--- src/rtl/lfsr_sat_counter.sv ---
// Saturating up-counter with synchronous clear; clear wins over increment.
module lfsr_sat_counter #(
  parameter int CNT_W = 16
) (
  input  logic             clk,
  input  logic             rst_n,
  input  logic             inc,
  input  logic             clr,
  output logic [CNT_W-1:0] count
);

  always_ff @(posedge clk or negedge rst_n) begin
    if (!rst_n) begin
      count <= '0;
    end else if (clr) begin
      count <= '0;
    end else if (inc && (count != {CNT_W{1'b1}})) begin
      count <= count + 1'b1;
    end
  end

endmodule

--- config.mk ---
export PLATFORM = asap7
export DESIGN_NAME = lfsr_sat_counter
export DESIGN_NICKNAME = d
export VERILOG_FILES = /design/src/rtl/lfsr_sat_counter.sv
export SDC_FILE = /design/constraint.sdc
export NUM_CORES = 1
export LEC_CHECK = 0
export BUFFER_PORTS_ARGS = -buffer_cell BUFx2_ASAP7_75t_R
export CORE_UTILIZATION = 49
export CORNER = WC
export DETAILED_ROUTE_END_ITERATION = 6
export PLACE_DENSITY = 0.76
export REMOVE_ABC_BUFFERS = 1
export SLEW_MARGIN = 5
export SYNTH_ARGS = -nofsm -noshare
export SYNTH_HDL_FRONTEND = slang
export SYNTH_SLANG_ARGS = --single-unit
--- constraint.sdc ---
# times in ps, capacitances in fF
create_clock -name clk -period 430 [get_ports clk]
set_input_delay 86 -clock clk [delete_from_list [all_inputs] [get_ports clk]]
set_output_delay 86 -clock clk [all_outputs]
set_load 3 [all_outputs]
Yosys cells after proc, flatten, opt, wreduce, memory -nomap -nowiden
Index checks and enable logic that the tools add are counted.
{"block": "word_totals", "regBits": 16, "output_inout_bits": 16, "input_bits": 4, "wordCells": 7}
{"block": "op_classes", "mux": 2, "eq_ne": 1, "n_reduce_logical": 2, "addsub": 1}
{"operator": "2-to-1 mux 16 bit", "count": 2}
{"operator": "adder 16 x 1 -> 16 bit, second input constant", "count": 1}
{"operator": "!= test 16 bit, second input constant", "count": 1}
{"operator": "nonzero test 2 bit", "count": 1}
{"operator": "logical AND 1 bit", "count": 1}

Depth between registers and ports, before layout
Gate-level depths: netlist (run 1).
{"block": "logic_depth", "word_depth": 4, "ltp_mapped": 7, "mapped_depth_nobuf": 5}

Least setup slack after synthesis (run 1)
No wires, ideal clock.
{"block": "synth_path", "kind": "register to register", "from": "register count[0]", "to": "register count[13]", "slack_ps": 7.4, "required_time_ps": 394.4, "n_path_buf": 1, "period_less_slack_ps": 422.6, "stages_incl_launch_ff": 7, "t_arrival_ps": 387.1, "path_cell_list": "DFFASRHQNx1 -> BUFx6f -> OR4x1 -> OR3x1 -> OR4x1 -> NAND2x1 -> AND3x1"}
{"block": "synth_via", "elab_chain_cells": 3, "word_cells_on_any_way": 6}
{"element": "start, declared", "line": "9", "source": "output logic [CNT_W-1:0] count"}
{"element": "start signal, assigned", "line": "18", "source": "count <= count + 1'b1;"}
{"element": "adder 16 x 1 -> 16 bit or != test 16 bit (tied branches)", "line": "18, 17"}
{"element": "2-to-1 mux 16 bit or logical AND 1 bit (tied branches)", "line": "17", "source": "end else if (inc && (count != {CNT_W{1'b1}})) begin"}
{"element": "2-to-1 mux 16 bit or nonzero test 2 bit (tied branches)"}
Several ways; a longest one is shown, not always the timed one. The select of a mux whose other input is x is not followed.
A chain may end at the register's enable or synchronous reset.

Worst setup path after layout (run 1)
{"block": "layout_path", "from": "register count[2]", "to": "register count[10]"}
The elaborated chain is that of the path after synthesis.

==> results of run 1 <==
==> metrics by stage <==
step | utilization, % | hold WS, ps | total power [mW]
floorplan | - | 57.8 | 0.0236
global placement | 66.0 | 89.7 | 0.0258
detailed placement | 66.0 | 94.0 | 0.0258
CTS | 67.6 | 24.4 | 0.0479
global route | 67.6 | 24.1 | 0.0493
finish | 67.6 | 24.1 | 0.0477
==> worst max-delay path: cells and delay by family (launching register included) <==
kind	cells	cell delay, ps
compound gates	1	22
simple gates	4	261
flops	1	101
==> layout make-up <==
class                           count  area [um^2]
Fill cell                         144         7.99
Multi-Input combinational cell     56         5.57
Inverter                           18        0.787
Sequential cell                    16         6.07
Clock buffer                        4        0.394
Tap cell                           36         1.05
Timing Repair Buffer               29         2.11
Tie cell                           16        0.700
==> metal layers <==
layer  routed length (um)  track usage, %
M7                      0               0
M6                      0               0
M5                      8            2.56
M4                     25            2.50
M3                    115            12.5
M2                     81            12.2
==> cells in the mapped netlist (all sizes together) <==
cell type,n,share of area (%)
OA21,1,0.80
AO21,5,3.4
OA211,1,0.91
XNOR2,2,2.6
OR4,8,6.5
AND3,9,6.3
NOR2,3,2.5
OR3,8,5.5
OR2,2,1.4
BUF,3,2.3
AOI211,1,1.4
OAI21,4,3.7
NAND2,7,4.8
TIEHI,1,0.34
AND2,3,2.1
INV,18,6.2
DFFASRHQN,16,48
AOI21,2,1.8
==> kinds of logic after synthesis <==
group,synth area share (%)
buffers and inverters,8.46
other,0.343
and+or+nand+nor,29.0
DFF,47.5
xor gates and xnor gates,2.63
AOI/OAI and AO/OA,12.0
==> report_power, final <==
group	leakage [nW]	switching, mW	total [mW]	internal [mW]
Sequential	29.2	0.000173	0.0197	0.0195
Combinational	149	0.00387	0.00556	0.00155
Clock	6.13	0.0107	0.0224	0.0117
==> worst min path at each step <==
stage	startpoint	to	slack, ps
after detailed placement	count[15]	count[15]	94
after global placement	count[15]	count[15]	90
after floorplan	rst_n	count[0]	58
after global routing	rst_n	count[15]	24
after CTS	rst_n	count[0]	24
final	rst_n	count[15]	24
==> impl_metrics.py, run 1 <==
metrics = {
    "timing": {
        "worst_slack_ps": 14.0,
        "fin_crit_ps": 416,
        "skew_ps": 5.74,
        "fmax_mhz": 2400,
        "rsz0062_at_grt": "no",
        "worstMarginPinSlew_ps": 152,
        "finalSetupTns_ps": 0,
        "timing.final.crit_share_pct": 96.8,
        "drv_slew": 0,
        "setup_viol": 0,
        "relSlewSlack_pct": 52.6,
        "finalHoldViolations": 0,
    },
    "critical_path": {
        "end_kind": "flop",
        "cp_max_fo": 6,
        "crit_end": "count[10]",
        "cp_slowest_cell": "DFFASRHQNx1",
        "r2r_cells": 5,
        "rrSetupSlack_ps": 14,
        "startpoint": "count[2]",
        "crit_path_frequent_cell": "OR3x1",
        "slowest_delay_ps": 101,
        "rr_startpoint": "count[2]",
        "worst-endpoint-arrival_ps": 450,
        "critPathKind": "reg -> reg",
        "crit_path_start_kind": "flop",
        "crit_chain": "OR4x1 > OR3x1 > OR3x1 > OR2x2 > AOI211x1",
        "required_ps": 464,
        "reg2reg_to": "count[10]",
    },
    "finish": {
        "layout.cells.non_filler": 175,
        "syn_to_final_growth_pct": 30.7,
        "nNetsFinal": 144,
        "fin_area_um2": 16.7,
        "largest_reg_flops": 16,
        "largest-register": "count",
        "final_cell_mix": "BUFx2 (32), INVx1 (18), DFFASRHQNx1 (16), TIEHIx1 (16)",
        "final_layout_size_suffix_gt1_share_pct": 31.7,
        "largestRegisters": "count x16",
        "n_antenna_cell": 0,
        "layout_commonest_cell": "BUFx2",
    },
    "power_and_ir_drop": {
        "vdd_drop_max_uv": 1510,
        "p_per_area_nw_per_um2": 2860,
        "p_leak_nw": 184,
    },
    "grt": {
        "grt_max_degree": 17,
        "grt_pass1_vias": 939,
        "gr-usage-all-layers_pct": 6.08,
        "grt_overflow": 0,
        "grt_pass1_wl_um": 391,
    },
    "floorplan": {
        "die-height_um": 7.10,
        "fp.dieW_um": 7.10,
        "rows": 18,
        "initial_core_util_pct": 51.7,
        "coreArea_um2": 24.7,
        "die_area_um2": 50.4,
        "io_pins": 20,
    },
    "min_path": {
        "min-delay-path-class": "in -> async",
    },
    "synth": {
        "seq_area_frac_synth_pct": 47.5,
        "synthDistinctLibCells": 23,
        "ys_warn_count": 1,
        "netlist_area_um2": 12.8,
        "avgSynthCellArea_um2": 0.136,
        "syn_inst": 94,
        "synth_seq_cells": 16,
    },
    "drt": {
        "ant_nets": 0,
        "via_per_inst": 5.50,
        "drc": 0,
        "totalWireLength_um": 230,
        "routedWlPerCell_um": 1.31,
        "via_count": 962,
        "drt_iter0_markers": 20,
        "dr.pass1.iters": 2,
    },
    "clocking": {
        "numCtsBuffers": 3,
        "cts.path.max_buffers": 2,
        "clockRootBuffer": "BUFx2",
        "cts_tree": "done",
        "cts-resized-gates": 0,
        "clock_latency_ps": 65,
        "path_clk_slew_ps": 45,
        "cts-htree-levels": 1,
        "cts_setup_buffers": 0,
        "ctsHoldBuffers": 0,
        "clock-sinks": 16,
    },
    "status": {
        "status": "complete, no violations",
    },
    "placed_design": {
        "portBuffers": 19,
        "place_ws_ps": 22.2,
        "gp_congestion": 0.491,
        "placedCellCount": 171,
        "hpwl_um": 186,
        "postPlaceCellArea_um2": 16.3,
    },
    "job": {
        "cap_violations": 0,
    },
}
Note: power is estimated with default switching activity, not from simulation.
==> inputs of run 2 (changes only) <==
- CORE_UTILIZATION: 49 -> 51
- CTS_BUF_LIST: not set -> BUFx4_ASAP7_75t_R
- MAX_ROUTING_LAYER: not set -> M5
- PLACE_DENSITY: 0.76 -> 0.79
==> run 2 against run 1 <==
Count of clock-buffer cells in the layout decreased by 1. Critical endpoint unchanged. Core utilization increased by 1.3 points. Cell count unchanged. Power decreased by 2.3%. Global-route usage increased by 1.8 points. Largest cell class unchanged. Routed wire length unchanged.
==> impl_metrics.py, run 2 (same netlist as run 1, synthesis figures left out) <==
metrics = {
    "status": {
        "status": "complete, no violations",
    },
    "finish": {
        "syn_to_final_growth_pct": 30.5,
        "layout_commonest_cell": "BUFx2",
        "nNetsFinal": 144,
        "largest-register": "count",
        "final_cell_mix": "BUFx2 (29), INVx1 (18), DFFASRHQNx1 (16), TIEHIx1 (16)",
        "final_layout_size_suffix_gt1_share_pct": 31.7,
        "fillers": 151,
        "largestRegisters": "count x16",
        "fin_area_um2": 16.7,
        "layout.cells.non_filler": 175,
        "n_antenna_cell": 0,
        "largest_reg_flops": 16,
    },
    "floorplan": {
        "fp.dieW_um": 7.00,
        "die_area_um2": 49.0,
        "rows": 18,
        "coreArea_um2": 24.1,
        "die-height_um": 7.00,
        "io_pins": 20,
        "initial_core_util_pct": 52.8,
    },
    "timing": {
        "timing.final.crit_share_pct": 95.9,
        "worstMarginPinSlew_ps": 152,
        "skew_ps": 3.83,
        "relSlewSlack_pct": 52.6,
        "finalHoldViolations": 0,
        "setup_viol": 0,
        "rsz0062_at_grt": "no",
        "fin_crit_ps": 412,
        "fmax_mhz": 2430,
        "drv_slew": 0,
    },
    "critical_path": {
        "end_kind": "flop",
        "critPathKind": "reg -> reg",
        "rrSetupSlack_ps": 18,
        "crit_end": "count[10]",
        "crit_path_start_kind": "flop",
        "r2r_cells": 5,
        "reg2reg_to": "count[10]",
        "cp_max_fo": 6,
        "startpoint": "count[0]",
        "rr_startpoint": "count[0]",
        "worst-endpoint-arrival_ps": 452,
        "required_ps": 470,
    },
    "drt": {
        "wl_m4_um": 18,
        "drc": 0,
        "top_layer": "M5",
        "wl_m3_um": 117,
        "wl_m2_um": 86,
        "totalWireLength_um": 230,
        "drt_iter0_markers": 31,
        "routedWlPerCell_um": 1.31,
        "dr.pass1.iters": 3,
        "via_count": 931,
        "ant_nets": 0,
        "via_per_inst": 5.32,
    },
    "power_and_ir_drop": {
        "p_int_mw": 0.0314,
        "p_leak_nw": 184,
        "swShare_pct": 32.1,
        "vdd_drop_max_uv": 1690,
        "power.net_switching_mw": 0.0149,
        "comb_power_share_pct": 11.9,
        "seqPwrFrac_pct": 42.5,
        "clockPowerShare_pct": 45.6,
        "p_per_area_nw_per_um2": 2800,
    },
    "clocking": {
        "ctsHoldBuffers": 0,
        "clockRootBuffer": "BUFx4",
        "path_clk_slew_ps": 30,
        "numCtsBuffers": 3,
        "clock_latency_ps": 72,
        "clock-sinks": 16,
        "cts-resized-gates": 0,
        "cts_tree": "done",
        "cts.path.max_buffers": 2,
        "cts-htree-levels": 1,
        "cts_setup_buffers": 0,
    },
    "placed_design": {
        "portBuffers": 19,
        "hpwl_um": 185,
        "postPlaceCellArea_um2": 16.3,
        "placedCellCount": 171,
        "gp_congestion": 0.544,
    },
    "grt": {
        "grt_pass1_vias": 918,
        "grt_pass1_wl_um": 387,
        "gr-usage-all-layers_pct": 7.90,
        "grt_overflow": 0,
        "grt_max_degree": 17,
    },
    "job": {
        "cap_violations": 0,
    },
    "min_path": {
        "min-delay-path-class": "in -> async",
    },
}
-- run 2: cell types whose count changed in the layout (fill, tap and decap cells not counted), sizes merged --
cell / previous run / this run
BUF: 33 / 32
INV: 18 / 19
-- run 2: per-stage QoR --
stage	TNS (ps)	power, mW	worst slack (ps)	util, %	hold WS [ps]
6_report	0	0.0465	17.7	69.0	20.5
5_1_grt	0	0.0483	5.88	69.0	22.6
4_1_cts	0	0.0467	18.9	69.0	22.6
3_5_place_dp	0	0.0258	19.9	67.5	95.6
3_3_place_gp	0	0.0258	30.7	67.5	89.9
2_1_floorplan	-5.02	0.0236	-3.05	-	57.8
-- run 2: worst min-delay path by stage --
stage / from / end / cells after the start
finish: rst_n / count[12] / 1
global route: rst_n / count[0] / 1
global placement: count[15] / count[15] / 1
CTS: rst_n / count[0] / 1
detailed placement: count[15] / count[15] / 1
floorplan: rst_n / count[0] / 0
-- run 2: cell type report --
| cell class | instances | area [um^2] | share of cell area, % |
|---|---|---|---|
| clock buffer | 3 | 0.306 | 1.84 |
| clock inverter | 1 | 0.0583 | 0.350 |
| inverter | 18 | 0.787 | 4.73 |
| multi-input combinational | 56 | 5.57 | 33.5 |
| sequential | 16 | 6.07 | 36.4 |
| tap | 36 | 1.05 | 6.30 |
| tie | 16 | 0.700 | 4.20 |
| timing repair buffer | 29 | 2.11 | 12.7 |
-- run 2: critical path: stages (launching register included) --
cell and delay (ps):
DFFASRHQNx1 98, OR4x1 80, OR3x1 72, OR3x1 62
OR2x2 45, AOI211x1 23
-- run 2: power by group through the flow --
| stage | Clock [mW] | Combinational, mW | Sequential [mW] |
|---|---|---|---|
| after detailed placement | 0 | 0.00550 | 0.0203 |
| after CTS | 0.0214 | 0.00552 | 0.0198 |
| after floorplan | 0 | 0.00289 | 0.0207 |
| after global placement | 0 | 0.00547 | 0.0203 |
| after global routing | 0.0226 | 0.00590 | 0.0198 |
| final | 0.0212 | 0.00554 | 0.0198 |
-- run 2: routing by layer --
layer,up-vias,GRT usage [%]
M1,380,-
M2,491,12.1
M3,50,13.0
M4,10,1.77
M5,0,2.67
M6,0,-
M7,-,-
